<file path="src/rtl/sl_pkg.sv">
// Shared definitions for the SL receiver host controller: receiver field
// positions, register map, interrupt bit positions and config FSM states.
package sl_pkg;

    localparam int unsigned CFG_PCE  = 0;
    localparam int unsigned CFG_BQL  = 1;
    localparam int unsigned CFG_BQH  = 6;
    localparam int unsigned CFG_MODE = 7;
    localparam int unsigned CFG_IRQM = 8;

    localparam int unsigned ST_WLC = 0;
    localparam int unsigned ST_WRP = 1;
    localparam int unsigned ST_WRF = 3;
    localparam int unsigned ST_PEF = 4;
    localparam int unsigned ST_LEF = 5;

    localparam logic [2:0] ADDR_CFG      = 3'd0;
    localparam logic [2:0] ADDR_STAT     = 3'd1;
    localparam logic [2:0] ADDR_DATA     = 3'd2;
    localparam logic [2:0] ADDR_IRQ_EN   = 3'd3;
    localparam logic [2:0] ADDR_IRQ_STAT = 3'd4;
    localparam logic [2:0] ADDR_ERR_CNT  = 3'd5;

    localparam int unsigned IRQ_WORD     = 0;
    localparam int unsigned IRQ_ERR      = 1;
    localparam int unsigned IRQ_CFG_DONE = 2;
    localparam int unsigned IRQ_CFG_ERR  = 3;

    localparam logic [15:0] CFG_RST_VAL = 16'h0010;

    typedef enum logic [1:0] {
        S_IDLE,
        S_CFG_REQ,
        S_CFG_DONE,
        S_CFG_FAIL
    } cfg_state_t;

    function automatic logic [7:0] sat_inc(input logic [7:0] v, input logic en);
        return (en && (v != 8'hFF)) ? v + 8'd1 : v;
    endfunction

endpackage

</file>
<file path="src/rtl/sl_sync_fifo.sv">
// Single-clock FIFO with first-word-fall-through head; DEPTH must be a power
// of two so the pointers wrap naturally.
module sl_sync_fifo #(
    parameter int unsigned WIDTH = 32,
    parameter int unsigned DEPTH = 4,
    localparam int unsigned AW   = (DEPTH > 1) ? $clog2(DEPTH) : 1
) (
    input  logic             clk,
    input  logic             rst_n,
    input  logic             push,
    input  logic [WIDTH-1:0] wdata,
    input  logic             pop,
    output logic [WIDTH-1:0] rdata,
    output logic             full,
    output logic             empty,
    output logic [AW:0]      level
);

    logic [WIDTH-1:0] r_mem [DEPTH];
    logic [AW-1:0]    r_wr_ptr;
    logic [AW-1:0]    r_rd_ptr;
    logic [AW:0]      r_cnt;

    always_ff @(posedge clk) begin
        if (push) begin
            r_mem[r_wr_ptr] <= wdata;
        end
    end

    always_ff @(posedge clk or negedge rst_n) begin
        if (!rst_n) begin
            r_wr_ptr <= '0;
            r_rd_ptr <= '0;
            r_cnt    <= '0;
        end else begin
            if (push) r_wr_ptr <= r_wr_ptr + 1'b1;
            if (pop)  r_rd_ptr <= r_rd_ptr + 1'b1;
            case ({push, pop})
                2'b10:   r_cnt <= r_cnt + 1'b1;
                2'b01:   r_cnt <= r_cnt - 1'b1;
                default: r_cnt <= r_cnt;
            endcase
        end
    end

    assign rdata = r_mem[r_rd_ptr];
    assign full  = (r_cnt == (AW+1)'(DEPTH));
    assign empty = (r_cnt == '0);
    assign level = r_cnt;

endmodule

</file>
<file path="src/rtl/sl_rx_host_ctrl.sv">
// Host-side controller for one SL receiver: register bus, config write
// sequencer, received-word FIFO, line error counters and interrupt.
module sl_rx_host_ctrl
    import sl_pkg::*;
#(
    parameter int unsigned CONFIG_WIDTH = 16,
    parameter int unsigned STATUS_WIDTH = 16,
    parameter int unsigned FIFO_DEPTH   = 4,
    parameter int unsigned CFG_TIMEOUT  = 1024
) (
    input  logic                    clk,
    input  logic                    rst_n,
    input  logic                    bus_sel,
    input  logic                    bus_wr,
    input  logic [2:0]              bus_addr,
    input  logic [31:0]             bus_wdata,
    output logic [31:0]             bus_rdata,
    output logic                    bus_ack,
    output logic                    irq,
    output logic [CONFIG_WIDTH-1:0] rx_wr_config,
    output logic                    rx_wr_enable,
    input  logic [STATUS_WIDTH-1:0] rx_status,
    input  logic [31:0]             rx_data,
    input  logic [CONFIG_WIDTH-1:0] rx_r_config,
    input  logic                    rx_changed
);

    localparam int unsigned LW = $clog2(FIFO_DEPTH) + 1;
    localparam int unsigned TW = $clog2(CFG_TIMEOUT + 1);

    cfg_state_t              r_state, w_state_nxt;
    logic [CONFIG_WIDTH-1:0] r_cfg;
    logic [TW-1:0]           r_tmo;
    logic                    r_cfg_err, r_ovf;
    logic [3:0]              r_irq_en, r_irq_stat;
    logic [7:0]              r_par, r_len, r_lev;
    logic [STATUS_WIDTH-1:0] r_last_status;

    logic w_rd, w_wr, w_cfg_wr, w_bq_bad, w_cfg_done, w_cfg_fail, w_wr_en;
    logic w_good, w_par, w_len, w_lev, w_push, w_pop, w_ovf, w_err_clr;
    logic w_full, w_empty, w_unused;
    logic [5:0]    w_bq;
    logic [3:0]    w_w1c, w_set;
    logic [LW-1:0] w_level;
    logic [31:0]   w_head, w_rdata;

    assign w_rd     = bus_sel & ~bus_wr;
    assign w_wr     = bus_sel & bus_wr;
    assign w_cfg_wr = w_wr && (bus_addr == ADDR_CFG);
    assign w_bq     = bus_wdata[CFG_BQH:CFG_BQL];
    assign w_bq_bad = (w_bq < 6'd8) || w_bq[0];
    assign w_unused = ^bus_wdata;

    always_ff @(posedge clk or negedge rst_n) begin
        if (!rst_n) r_state <= S_IDLE;
        else        r_state <= w_state_nxt;
    end

    // Match is checked before timeout so a readback arriving on the last cycle still succeeds.
    always_comb begin
        w_state_nxt = r_state;
        w_wr_en     = 1'b0;
        w_cfg_done  = 1'b0;
        w_cfg_fail  = 1'b0;
        case (r_state)
            S_IDLE: if (w_cfg_wr) w_state_nxt = w_bq_bad ? S_CFG_FAIL : S_CFG_REQ;
            S_CFG_REQ: begin
                w_wr_en = 1'b1;
                if (rx_r_config == r_cfg)                  w_state_nxt = S_CFG_DONE;
                else if (r_tmo == TW'(CFG_TIMEOUT - 1))    w_state_nxt = S_CFG_FAIL;
            end
            S_CFG_DONE: begin
                w_cfg_done  = 1'b1;
                w_state_nxt = S_IDLE;
            end
            S_CFG_FAIL: begin
                w_cfg_fail  = 1'b1;
                w_state_nxt = S_IDLE;
            end
            default: w_state_nxt = S_IDLE;
        endcase
    end

    assign rx_wr_enable = w_wr_en;
    assign rx_wr_config = r_cfg;

    always_ff @(posedge clk or negedge rst_n) begin
        if (!rst_n) begin
            r_cfg     <= CONFIG_WIDTH'(CFG_RST_VAL);
            r_tmo     <= '0;
            r_cfg_err <= 1'b0;
        end else begin
            r_tmo <= (r_state == S_CFG_REQ) ? r_tmo + 1'b1 : '0;
            if (r_state == S_IDLE && w_cfg_wr) begin
                r_cfg     <= bus_wdata[CONFIG_WIDTH-1:0];
                r_cfg_err <= 1'b0;
            end else if (w_cfg_fail) begin
                r_cfg_err <= 1'b1;
            end
        end
    end

    assign w_good = rx_changed & rx_status[ST_WRF] & ~rx_status[ST_WLC] & ~rx_status[ST_PEF];
    assign w_par  = rx_changed & rx_status[ST_WRF] & rx_status[ST_PEF];
    assign w_len  = rx_changed & rx_status[ST_WRF] & rx_status[ST_WLC];
    assign w_lev  = rx_changed & rx_status[ST_LEF];
    assign w_pop  = w_rd && (bus_addr == ADDR_DATA) && !w_empty;
    // A pop in the same cycle frees the slot, so a full FIFO still takes the word.
    assign w_push = w_good && (!w_full || w_pop);
    assign w_ovf  = w_good && w_full && !w_pop;

    sl_sync_fifo #(
        .WIDTH (32),
        .DEPTH (FIFO_DEPTH)
    ) u_fifo (
        .clk   (clk),
        .rst_n (rst_n),
        .push  (w_push),
        .wdata (rx_data),
        .pop   (w_pop),
        .rdata (w_head),
        .full  (w_full),
        .empty (w_empty),
        .level (w_level)
    );

    assign w_w1c     = (w_wr && bus_addr == ADDR_IRQ_STAT) ? bus_wdata[3:0] : 4'b0;
    assign w_set     = {w_cfg_fail, w_cfg_done, (w_ovf | w_par | w_len | w_lev), w_push};
    assign w_err_clr = w_wr && (bus_addr == ADDR_ERR_CNT);

    always_ff @(posedge clk or negedge rst_n) begin
        if (!rst_n) begin
            r_irq_stat    <= '0;
            r_irq_en      <= '0;
            r_ovf         <= 1'b0;
            r_par         <= '0;
            r_len         <= '0;
            r_lev         <= '0;
            r_last_status <= '0;
            irq           <= 1'b0;
        end else begin
            r_irq_stat <= (r_irq_stat & ~w_w1c) | w_set;
            r_ovf      <= (r_ovf & ~w_w1c[IRQ_ERR]) | w_ovf;
            if (w_wr && bus_addr == ADDR_IRQ_EN) r_irq_en <= bus_wdata[3:0];
            if (rx_changed) r_last_status <= rx_status;
            r_par <= sat_inc(w_err_clr ? 8'h00 : r_par, w_par);
            r_len <= sat_inc(w_err_clr ? 8'h00 : r_len, w_len);
            r_lev <= sat_inc(w_err_clr ? 8'h00 : r_lev, w_lev);
            irq   <= |(r_irq_stat & r_irq_en);
        end
    end

    always_comb begin
        w_rdata = '0;
        case (bus_addr)
            ADDR_CFG:      w_rdata = 32'(rx_r_config);
            ADDR_STAT:     w_rdata = {16'(r_last_status), 4'b0, rx_status[ST_WRP], r_ovf,
                                      r_cfg_err, (r_state != S_IDLE), 3'b0, 5'(w_level)};
            ADDR_DATA:     w_rdata = w_empty ? 32'h0 : w_head;
            ADDR_IRQ_EN:   w_rdata = {28'b0, r_irq_en};
            ADDR_IRQ_STAT: w_rdata = {28'b0, r_irq_stat};
            ADDR_ERR_CNT:  w_rdata = {8'b0, r_lev, r_len, r_par};
            default:       w_rdata = '0;
        endcase
    end

    always_ff @(posedge clk or negedge rst_n) begin
        if (!rst_n) begin
            bus_ack   <= 1'b0;
            bus_rdata <= '0;
        end else begin
            bus_ack   <= bus_sel;
            bus_rdata <= w_rd ? w_rdata : '0;
        end
    end

endmodule

</file>
<file path="config.mk">
export PLATFORM = asap7
export DESIGN_NAME = sl_rx_host_ctrl
export DESIGN_NICKNAME = d
export VERILOG_FILES = /design/src/rtl/sl_pkg.sv /design/src/rtl/sl_sync_fifo.sv /design/src/rtl/sl_rx_host_ctrl.sv
export SDC_FILE = /design/constraint.sdc
export NUM_CORES = 1
export LEC_CHECK = 0
export BUFFER_PORTS_ARGS = -buffer_cell BUFx4_ASAP7_75t_R
export CAP_MARGIN = 20
export CORE_UTILIZATION = 30
export CORNER = TC
export CTS_BUF_LIST = BUFx16f_ASAP7_75t_R
export CTS_CLUSTER_DIAMETER = 20
export CTS_CLUSTER_SIZE = 25
export DETAILED_ROUTE_END_ITERATION = 10
export GPL_ROUTABILITY_DRIVEN = 1
export PLACE_DENSITY = 0.52
export SYNTH_ARGS = -nofsm -noshare
export SYNTH_HDL_FRONTEND = slang
export SYNTH_HIERARCHICAL = 1
export SYNTH_MINIMUM_KEEP_SIZE = 0
export SYNTH_SLANG_ARGS = --single-unit
</file>
<file path="constraint.sdc">
# times in ps, capacitances in fF
create_clock -name clk -period 1040 [get_ports clk]
set_input_delay 0 -clock clk [delete_from_list [all_inputs] [get_ports clk]]
set_output_delay 0 -clock clk [all_outputs]
set_load 5 [all_outputs]
</file>
* Word level (Yosys, flattened, before mapping)
Memory sizes are Yosys's and may differ from the RTL's.
Index checks and enable logic that the tools add are counted.
** Operators by class
- Magnitude comparators :: 1
- Reductions and logical operators :: 27
- Mux-type cells :: 24
- Add/sub/neg operators :: 8
- Equality and inequality tests :: 18
- Bitwise operators :: 21
** Operator list (number)
- $pmux 32 s6 :: 1
- $mux 32 :: 2
- $mux 8 :: 6
- $add 8x1->8 const B :: 3
- $ne 8x8->1 const B :: 3
- $eq 16x16->1 :: 1
- $logic_and 1x1->1 :: 13
- $add 11x1->11 const B :: 1
- $eq 11x10->1 const B :: 1
- $mux 11 :: 1
- $and 1x1->1 :: 9
- $eq 3x3->1 const B :: 3
- $and 4x4->4 :: 2
- $mux 2 :: 4
- $mux 1 :: 7
- $eq 2x2->1 const B :: 3
- $eq 3x2->1 const B :: 2
- $logic_not 3->1 :: 2
- $lt 6x4->1 const B :: 1
- $pmux 2 s3 :: 1
- $pmux 3 s2 :: 1
- $reduce_bool 2->1 :: 3
- $add 2x1->2 const B :: 2
- $eq 2x1->1 const B :: 2
- other kinds (16) :: 25
** Storage, ports and cells
- Memories kept :: 1
- Bits in registers :: 120
- Bits of input ports :: 104
- Output and inout port bits :: 51
- RAM bits :: 128
- Word-level logic and storage cells :: 117
** Memories
- u_fifo.r_mem :: depth 4, width 32, read ports 1, clocked after memory_dff 0, wr ports 1, line sl_sync_fifo.sv:19 : logic [WIDTH-1:0] r_mem [DEPTH];

* Longest topological paths before layout
Gate-level depths: netlist of the first run.
- Depth in word-level cells :: 10
- Depth in mapped cells :: 11
- Depth with buffers taken out :: 8

* Cells and area by module
Netlist of the first run, hierarchy kept.
** By module, submodules not included
- sl_sync_fifo :: cells an instance 695, instances 1, seq. area each 39.978 µm², area each 90.775 µm²
- sl_rx_host_ctrl :: cells an instance 580, instances 1, seq. area each 42.836 µm², area each 85.045 µm²

* Least setup slack after synthesis of the first run
No wires, ideal clock.
- Path kind :: reg-to-reg
- From :: reg u_fifo.r_cnt[0], in the netlist u_fifo/level[0]
- To :: mem u_fifo.r_mem[0][0]
- Setup time :: 17.2 ps
- Data required time :: 1022.8 ps
- Cell stages (with the launch flop) :: 11
- Path buffers :: 4
- Period minus slack after synthesis :: 356.1 ps
- Path slack :: 683.9 ps
- Arrival time :: 338.9 ps
- Cell sequence :: DFFASRHQNx1 AND3x1 INVx1 AND5x1 OA211x2 BUFx2 BUFx6f AND3x1 BUFx6f BUFx3 AO21x2
** On the way
- Cells in the longest elaborated chain, start to end :: 7
- Elaborated cells between the ends (all ways) :: 9
- Classes of those cells :: 1 x eq/ne; 2 x mux; 6 x reduce/logical
** RTL lines
- start, declared :: line sl_sync_fifo.sv:22 : logic [AW:0] r_cnt;
- start signal, assigned :: line sl_sync_fifo.sv:39 : 2'b10: r_cnt <= r_cnt + 1'b1;
- start signal, assigned :: line sl_sync_fifo.sv:40 : 2'b01: r_cnt <= r_cnt - 1'b1;
- start signal, assigned :: line sl_sync_fifo.sv:41 : default: r_cnt <= r_cnt;
- $logic_not 3->1 :: line sl_sync_fifo.sv:48 : assign empty = (r_cnt == '0);
- via w_empty :: line sl_rx_host_ctrl.sv:41 : logic w_full, w_empty, w_unused;
- $logic_not 1->1 :: line sl_rx_host_ctrl.sv:107 : assign w_pop = w_rd && (bus_addr == ADDR_DATA) && !w_empty;
- $logic_and 1x1->1 :: line sl_rx_host_ctrl.sv:107
- $logic_or 1x1->1 :: line sl_rx_host_ctrl.sv:109 : assign w_push = w_good && (!w_full || w_pop);
- $logic_and 1x1->1 :: line sl_rx_host_ctrl.sv:109
- via w_push :: line sl_rx_host_ctrl.sv:40 : logic w_good, w_par, w_len, w_lev, w_push, w_pop, w_ovf, w_err_clr;
- $mux 1 :: line sl_sync_fifo.sv:25 : if (push) begin
- $mux 1 (not written as such) :: line sl_sync_fifo.sv:26 : r_mem[r_wr_ptr] <= wdata;
- end, declared :: line sl_sync_fifo.sv:19
The timed path passes the listed nets, and every way through them passes these cells.

* Final worst setup path of the first run
- From :: reg u_fifo.r_cnt[0], in the netlist u_fifo/level[0]
- To :: mem u_fifo.r_mem[1][3]
** On the way
- Cells in the longest elaborated chain, start to end :: 7
- Elaborated cells between the ends (all ways) :: 9
- Classes of those cells :: 1 x eq/ne; 2 x mux; 6 x reduce/logical
** RTL lines (line)
- $logic_not 3->1 :: sl_sync_fifo.sv:48
- via w_empty :: sl_rx_host_ctrl.sv:41
- $logic_not 1->1 :: sl_rx_host_ctrl.sv:107
- $logic_and 1x1->1 :: sl_rx_host_ctrl.sv:107
- $logic_or 1x1->1 :: sl_rx_host_ctrl.sv:109
- $logic_and 1x1->1 :: sl_rx_host_ctrl.sv:109
- $mux 1 :: sl_sync_fifo.sv:25
- $mux 1 (not written as such) :: sl_sync_fifo.sv:26
The timed path passes the listed nets, and every way through them passes these cells.

==> results.toml, run 1 <==
[power]
power.density_mw_per_mm2 = 5682
irDropWorstVdd_mv = 2.191
total_power_mw = 1.223
power.leakage_nw = 162.0

[sta]
min_period_ps = 530.1
setup_ws_ps = 509.9
tightest_slew_ps = 251.1
worst_clock_skew_ps = 7.551
rsz0062_at_grt = "no"
max_slew_margin = 0.2154
finalHoldViolations = 0
setup_violations = 0
slew_viol_final = 0
fmax_mhz = 1887
fin_crit_sh = 0.5097
tns_ps = 0

[placed_design]
portBuffers = 138
gp_congestion = 0.5573
hpwlAfterDp_mm = 2.615
place_ws_ps = 528.4

[logic_synthesis]
syn_inst = 1275
synth_area_leaders = "DFFASRHQNx1 26%, DFFHQNx1 21%, NOR2x1 9.6%"
ys_seq_elements = 248
postSynthAreaPerCell_um2 = 0.1379
synth-main-ff-cell = "DFFHQNx1"
ys_warn_count = 33
ys_async_sr_fraction = 0.4839
syn_area_um2 = 175.8
synth_top_area_share = 0.2587
ys_seq_area_frac = 0.4710
synth_cell_types = 38
synth.largest_area_cell = "DFFASRHQNx1"

[cells_and_area]
antenna_cells = 0
final_cell_mix = "252 x BUFx2, 192 x NOR2x1, 173 x INVx1"
drive_gt1_frac = 0.3718
nNetsFinal = 1833
final_util = 0.3711
area_growth_pct = 22.44
final_common_cell = "BUFx2"

[die]
io_pins = 155
start_util = 0.3031
dieArea_um2 = 686.9
rows = 89
die_y_um = 26.21
core_area_um2 = 580.0
die_w_um = 26.21

[route]
drtPass1Iterations = 3
drc = 0
via_per_inst = 6.484
first_iter_violations = 214
wl_per_cell_um = 2.079
vias = 12400
antenna_violating_nets_post_route = 0
wirelength_mm = 3.977

[clock_tree]
clk_path_buf_depth = 3
clock_latency_ps = 69
clk_pin_slew_ps = 19
htree_levels = 1
ctsResizeCount = 0
clock_sinks = 248
cts_buffers = 13
cts_setup_buffers = 0
cts_tree = "done"
clock-root-buffer = "BUFx16f"
holdBufCountCts = 250

[grt]
grt_overflow = 0
track_usage = 0.06903
grt_pass1_vias = 11480
grt_pass1_wl_mm = 6.069
grt_max_degree = 131

[min_path]
min_path_type = "input port to asynchronous set/reset pin"

[status]
status = "finished clean"

[critical_path]
critPathArrivalTime_ps = 594
required_ps = 1104
crit_slowest_cell = "AND5x1"
crit_type = "register to register"
path_cells = "AND3x1 -> INVx1 -> AND5x1 -> OA211x2 -> AND3x1 -> BUFx3 -> NOR2x1 -> AO21x2 -> BUFx2"
critical_path.max_stage_delay_ps = 115
crit_fanout = 64
path_common_cell = "AND3x1"
worstSetupEndpointType = "register"
critPathLaunchType = "register"

[flow_run]
drv_cap = 0
## final cells by class
class                           instances  area, um2
Clock buffer                           13      4.170
Tie cell                              120      5.249
Sequential cell                       248      82.81
Clock inverter                          8     0.3645
Inverter                              167      7.319
Tap cell                              178      5.190
Multi-Input combinational cell        783      77.13
Timing Repair Buffer                  396      33.04
Fill cell                            2867      364.8
## Yosys cell counts, types with 29 or more instances
| cell | count |
|---|---|
| NAND2x1 | 60 |
| OA211x2 | 35 |
| AO32x1 | 29 |
| DFFHQNx1 | 128 |
| AO21x1 | 157 |
| BUFx2 | 39 |
| DFFASRHQNx1 | 120 |
| OA21x2 | 30 |
| AND2x2 | 44 |
| INVx1 | 166 |
| AO21x2 | 84 |
| NOR2x1 | 192 |
## per-layer routing
layer	up-vias	GRT usage	wire, um
M1	4979	-	-
M2	6786	0.1664	1663
M3	501	0.1401	1893
M4	137	0.01465	280
M5	0	0.01500	140
M6	0	0	0
M7	-	0	0
## final timing paths
| kind | endpoint | startpoint | depth (start not counted) | slack (ps) |
|---|---|---|---|---|
| min in group clk | u_fifo/r_mem[2][8] | rx_data[8] | 4 | 1 |
| max in group asynchronous | rx_wr_config[4] | rst_n | 4 | 898 |
| max reg2reg | u_fifo/r_mem[1][3] | u_fifo/level[0] | 9 | 510 |
| max | u_fifo/r_mem[1][3] | u_fifo/level[0] | 9 | 510 |
| min reg2reg | r_len[7] | r_len[7] | 1 | 67 |
| min | r_par[3] | rst_n | 4 | 0.6 |
## metrics by stage
| step | hold WS (ps) | cell area, um2 | instances |
|---|---|---|---|
| final | 0.6361 | 215.3 | 1913 |
| after global placement | 16.86 | 192.4 | 1640 |
| after detailed placement | 17.17 | 192.4 | 1640 |
| after floorplan | -26.67 | 181.0 | 1393 |
| after CTS | 0.08168 | 215.1 | 1911 |
| after global routing | 0.1350 | 215.3 | 1913 |
## flip-flops by register name, indices dropped and copies added, names as in the netlist, 3 cells and up
name and count:
r_irq_en 4, r_lev 8, r_par 8, r_irq_stat 4
r_last_status 16, rx_wr_config 16, u_fifo/r_mem 128, u_fifo/level 3
bus_rdata 32, r_tmo 11, r_len 8
## where the power goes
part / internal, mW / switching, mW
sequential: 0.429 / 0.0873
clock: 0.0886 / 0.0952
combinational: 0.297 / 0.226
total: 0.815 / 0.408
## kinds of logic (layout without fill, tap and decap cells)
| logic type | Yosys count | after routing | synth area share |
|---|---|---|---|
| buf+inv | 242 | 584 | 0.08981 |
| compound gates | 373 | 373 | 0.2170 |
| xor+xnor | 31 | 31 | 0.02844 |
| flops | 248 | 248 | 0.4710 |
| simple gates | 379 | 379 | 0.1932 |
| other cells | 2 | 120 | 0.0004976 |
## worst max-delay path, delay by kind of cell (launching register included)
| kind | cells | cell delay, ps |
|---|---|---|
| AOI/OAI and AO/OA | 2 | 105 |
| buffers and inverters | 3 | 125 |
| DFF | 1 | 74 |
| and+or+nand+nor | 4 | 200 |
Power figures use the tool's default switching activity.
==> run 2: changes to the inputs <==
clock period = 530 ps   (was 1040 ps; I/O delays follow)
==> results.toml, run 2 (same netlist as run 1, synthesis figures left out) <==
[grt]
grt_pass1_vias = 11730
grt_overflow = 0
track_usage = 0.07023
grt_max_degree = 75
grt_pass1_wl_mm = 6.182

[route]
via_per_inst = 6.511
first_iter_violations = 275
vias = 12560
wl_per_cell_um = 2.071
wirelength_mm = 3.995
antenna_violating_nets_post_route = 0
drc = 0
drtPass1Iterations = 5

[die]
core_area_um2 = 580.0
dieArea_um2 = 686.9
rows = 89
die_y_um = 26.21
io_pins = 155
die_w_um = 26.21
start_util = 0.3031

[sta]
fmax_mhz = 2505
holdWs_ps = 5.045
finalHoldViolations = 0
rsz0062_at_grt = "no"
setup_violations = 0
worst_clock_skew_ps = 8.386
tns_ps = 0
tightest_slew_ps = 224.7
slew_viol_final = 0
min_period_ps = 399.3
max_slew_margin = 0.2978
fin_crit_sh = 0.7534

[cells_and_area]
final_common_cell = "BUFx2"
regMostFlops = "u_fifo/r_mem"
largestRegisters = "u_fifo/r_mem (128), bus_rdata (32)"
largest_reg_flops = 128
drive_gt1_frac = 0.3775
nFillCells = 2870
nNetsFinal = 1849
area_growth_pct = 23.34
final_cell_mix = "261 x BUFx2, 192 x NOR2x1, 173 x INVx1"
antenna_cells = 0

[min_path]
min_to = "u_fifo/r_mem[2][30]"
min_path_cells = 4
min_path_type = "input port to register"
min-delay-start = "rx_data[30]"

[clock_tree]
cts_tree = "done"
cts_buffers = 13
cts_setup_buffers = 0
clock_latency_ps = 70
holdBufCountCts = 262
clk_path_buf_depth = 3
clock-root-buffer = "BUFx16f"
htree_levels = 1
clock_sinks = 248
clk_pin_slew_ps = 19

[placed_design]
portBuffers = 138
gp_congestion = 0.5572
hpwlAfterDp_mm = 2.646

[status]
status = "finished clean"

[power]
power.density_mw_per_mm2 = 11090
power.leakage_nw = 164.4
irDropWorstVdd_mv = 3.207

[critical_path]
critPathArrivalTime_ps = 462
regToRegSetupSlack_ps = 131
worstSetupEndpointType = "register"
path_cells = "AND3x1 -> INVx1 -> AND5x1 -> OA211x2 -> AND3x4 -> NOR2x1 -> AO21x1 -> BUFx2"
startpoint = "u_fifo/level[0]"
reg2reg_from = "u_fifo/level[0]"
crit_fanout = 65
critPathLaunchType = "register"
critical_path.max_stage_delay_ps = 94
crit_slowest_cell = "AND3x4"
rr_worst_depth = 8
required_ps = 592
crit_type = "register to register"
reg2reg_to = "u_fifo/r_mem[3][27]"

[flow_run]
drv_cap = 0
==> run 2: worst max path at each step <==
| stage | endpoint | slack [ps] |
|---|---|---|
| 3_5_place_dp | u_fifo/r_mem[0][12] | 153 |
| 6_report | u_fifo/r_mem[3][27] | 131 |
| 4_1_cts | u_fifo/r_mem[3][24] | 135 |
| 5_1_grt | u_fifo/r_mem[3][24] | 115 |
| 2_1_floorplan | u_fifo/r_mem[0][0] | 174 |
| 3_3_place_gp | u_fifo/r_mem[0][7] | 155 |
==> run 2: routing by layer <==
metal  GRT usage  share of wire  vias to the layer above  routed length, um
M1             -              -                     5011                  -
M2        0.1709           0.43                     6924               1707
M3        0.1431           0.48                      495               1921
M4       0.01181          0.055                      128                220
M5       0.01595          0.036                        2                145
M6             0              0                        0                  0
M7             0              0                        -                  0
==> run 2: per-stage QoR <==
stage          power, mW  setup WS [ps]  utilization  area [um2]  instances
2_1_floorplan      1.830          173.9            -       181.0       1393
3_3_place_gp       1.977          154.9       0.3330       193.1       1646
3_5_place_dp       1.981          152.7       0.3330       193.1       1646
4_1_cts            2.418          134.9       0.3739       216.9       1929
5_1_grt            2.499          114.7       0.3739       216.9       1929
6_report           2.405          130.7       0.3739       216.9       1929
==> run 2: power breakdown <==
group	switching [mW]	internal [mW]	total (mW)	leakage, nW
combinational	0.444	0.583	1.03	109
clock	0.187	0.174	0.361	6.88
sequential	0.173	0.843	1.02	48.5
total	0.805	1.60	2.40	164
==> run 2: area by class of cell <==
type / instances / area (um2) / area share
inverter: 167 / 7.319 / 0.03375
timing repair buffer: 412 / 34.63 / 0.1597
tie: 120 / 5.249 / 0.02420
clock inverter: 8 / 0.3645 / 0.001681
clock buffer: 13 / 4.170 / 0.01923
tap: 178 / 5.190 / 0.02393
sequential: 248 / 82.81 / 0.3819
multi-input combinational: 783 / 77.13 / 0.3557
==> run 2: worst max-delay path, delay by kind of cell (launching register included) <==
| kind | cells | cell delay (ps) |
|---|---|---|
| flops | 1 | 76 |
| buf+inv | 2 | 31 |
| simple gates | 4 | 193 |
| compound gates | 2 | 76 |
==> run 3: changes to the inputs <==
PLACE_DENSITY = 0.53   (was 0.52)
clock period = 355 ps   (was 530 ps; I/O delays follow)
==> results.toml, run 3 (same netlist as run 1, synthesis figures left out) <==
[status]
status = "finished clean"

[grt]
track_usage = 0.06943
grt_pass1_vias = 11680
grt_overflow = 0
grt_pass1_wl_mm = 6.100
grt_max_degree = 76

[min_path]
min_path_type = "input port to register"
min-delay-start = "rx_data[30]"

[cells_and_area]
final_common_cell = "BUFx2"
largest_reg_flops = 128
largestRegisters = "u_fifo/r_mem (128), bus_rdata (32)"
regArea_um2 = 82.81
final_cell_mix = "255 x BUFx2, 192 x NOR2x1, 173 x INVx1"
area_growth_pct = 24.16
nNetsFinal = 1857
final_cells = 1937
multiInputGateArea_um2 = 77.30
drive_gt1_frac = 0.3809
nFillCells = 2876
antenna_cells = 0
regMostFlops = "u_fifo/r_mem"

[clock_tree]
cts_setup_buffers = 0
clock_sinks = 248
clk_pin_slew_ps = 19
htree_levels = 1
clock_latency_ps = 68
cts_tree = "done"
clk_path_buf_depth = 3
cts_buffers = 13
clock-root-buffer = "BUFx16f"

[placed_design]
portBuffers = 138
gp_congestion = 0.5546
hpwlAfterDp_mm = 2.791
place_inst = 1661

[critical_path]
crit_type = "register to register"
critical_path.max_stage_delay_ps = 62
critPathArrivalTime_ps = 407
required_ps = 418
crit_slowest_cell = "DFFASRHQNx1"
crit_fanout = 34
critPathLaunchType = "register"
reg2reg_from = "u_fifo/level[1]"
path_common_cell = "AND3x1"
path_cells = "AND3x1 -> INVx1 -> AND5x2 -> OA211x2 -> AND3x1 -> BUFx10 -> NOR2x1 -> AO21x1 -> BUFx2"
regToRegSetupSlack_ps = 10
startpoint = "u_fifo/level[1]"
worstSetupEndpointType = "register"

[die]
rows = 89
die_y_um = 26.21
core_area_um2 = 580.0
dieArea_um2 = 686.9
io_pins = 155
die_w_um = 26.21
start_util = 0.3031

[power]
seq_power_share = 0.420
power.density_mw_per_mm2 = 16500
p_clk_frac = 0.149
irDropWorstVdd_mv = 4.948
combPwrFrac = 0.431
total_power_mw = 3.602
swShare = 0.3333
p_sw_mw = 1.201
internal-power_mw = 2.401
power.leakage_nw = 167.5

[sta]
tightest_slew_ps = 195.5
min_period_ps = 344.7
fmax_mhz = 2901
rsz0062_at_grt = "no"
setup_violations = 0
worst_clock_skew_ps = 6.328
max_slew_margin = 0.3889
tns_ps = 0
slew_viol_final = 0
fin_crit_sh = 0.9710
finalHoldViolations = 0

[route]
wl_per_cell_um = 2.052
vias = 12680
drc = 0
antenna_violating_nets_post_route = 0
wirelength_mm = 3.974
first_iter_violations = 271
drtPass1Iterations = 4
via_per_inst = 6.546

[flow_run]
drv_cap = 0
-- run 3: cell count changes in the layout (fill, tap and decap cells not counted), moves of 3 or more --
cell and change:
BUFx2 -6, BUFx6f +3, BUFx10 +3, BUFx3 +8
-- run 3: final timing paths --
| kind | to | cells past startpoint |
|---|---|---|
| max reg2reg | u_fifo/r_mem[2][0] | 9 |
| min reg2reg | r_len[7] | 1 |
| min | u_fifo/r_mem[2][30] | 4 |
| max | u_fifo/r_mem[2][0] | 9 |
| min in group asynchronous | r_tmo[6] | 6 |
| max in group asynchronous | rx_wr_config[4] | 7 |
-- run 3: stage by stage --
step                setup WS (ps)  hold slack (ps)  cell area, um2  utilization
floorplan                   10.63           -26.67           181.2            -
global placement            27.06            2.796           195.1       0.3363
detailed placement          24.69            3.050           195.1       0.3363
CTS                         7.031           0.1145           218.2       0.3762
global route               0.1005            1.101           218.3       0.3763
finish                      10.28            4.893           218.3       0.3763
-- run 3: worst max-delay path: cells and delay by family (launching register included) --
kind | cells | cell delay [ps]
AOI/OAI and AO/OA | 2 | 67
buffers and inverters | 3 | 73
DFF | 1 | 62
and+or+nand+nor | 4 | 130
-- run 3: repair_timing --
action / CTS / global route
endpoints found under the setup margin: 0 / 2
hold buffers: 255 / 0
endpoints found under the hold margin: 309 / 0
gates resized for setup: 0 / 3
-- run 3: power groups by stage --
stage / logic [mW] / clock network (mW) / registers (mW)
after floorplan: 1.22 / 0 / 1.51
after global placement: 1.43 / 0 / 1.54
after detailed placement: 1.44 / 0 / 1.54
after CTS: 1.56 / 0.548 / 1.52
after global routing: 1.64 / 0.569 / 1.53
final: 1.55 / 0.537 / 1.51
-- run 3: layer usage --
layer  vias up  wire [um]  GRT usage
M1        5028          -          -
M2        6971       1656     0.1676
M3         539       1926     0.1427
M4         141        244    0.01050
M5           0        146    0.01683
M6           0          0          0
M7           -          0          0
-- run 3: cell type report --
class	count	area share
clock inverters	8	0.001670
flip-flops and latches	248	0.3794
tie cells	120	0.02404
repair buffers	420	0.1644
well taps	178	0.02378
clock buffers	13	0.01910
inverters	167	0.03353
multi-input cells	783	0.3541
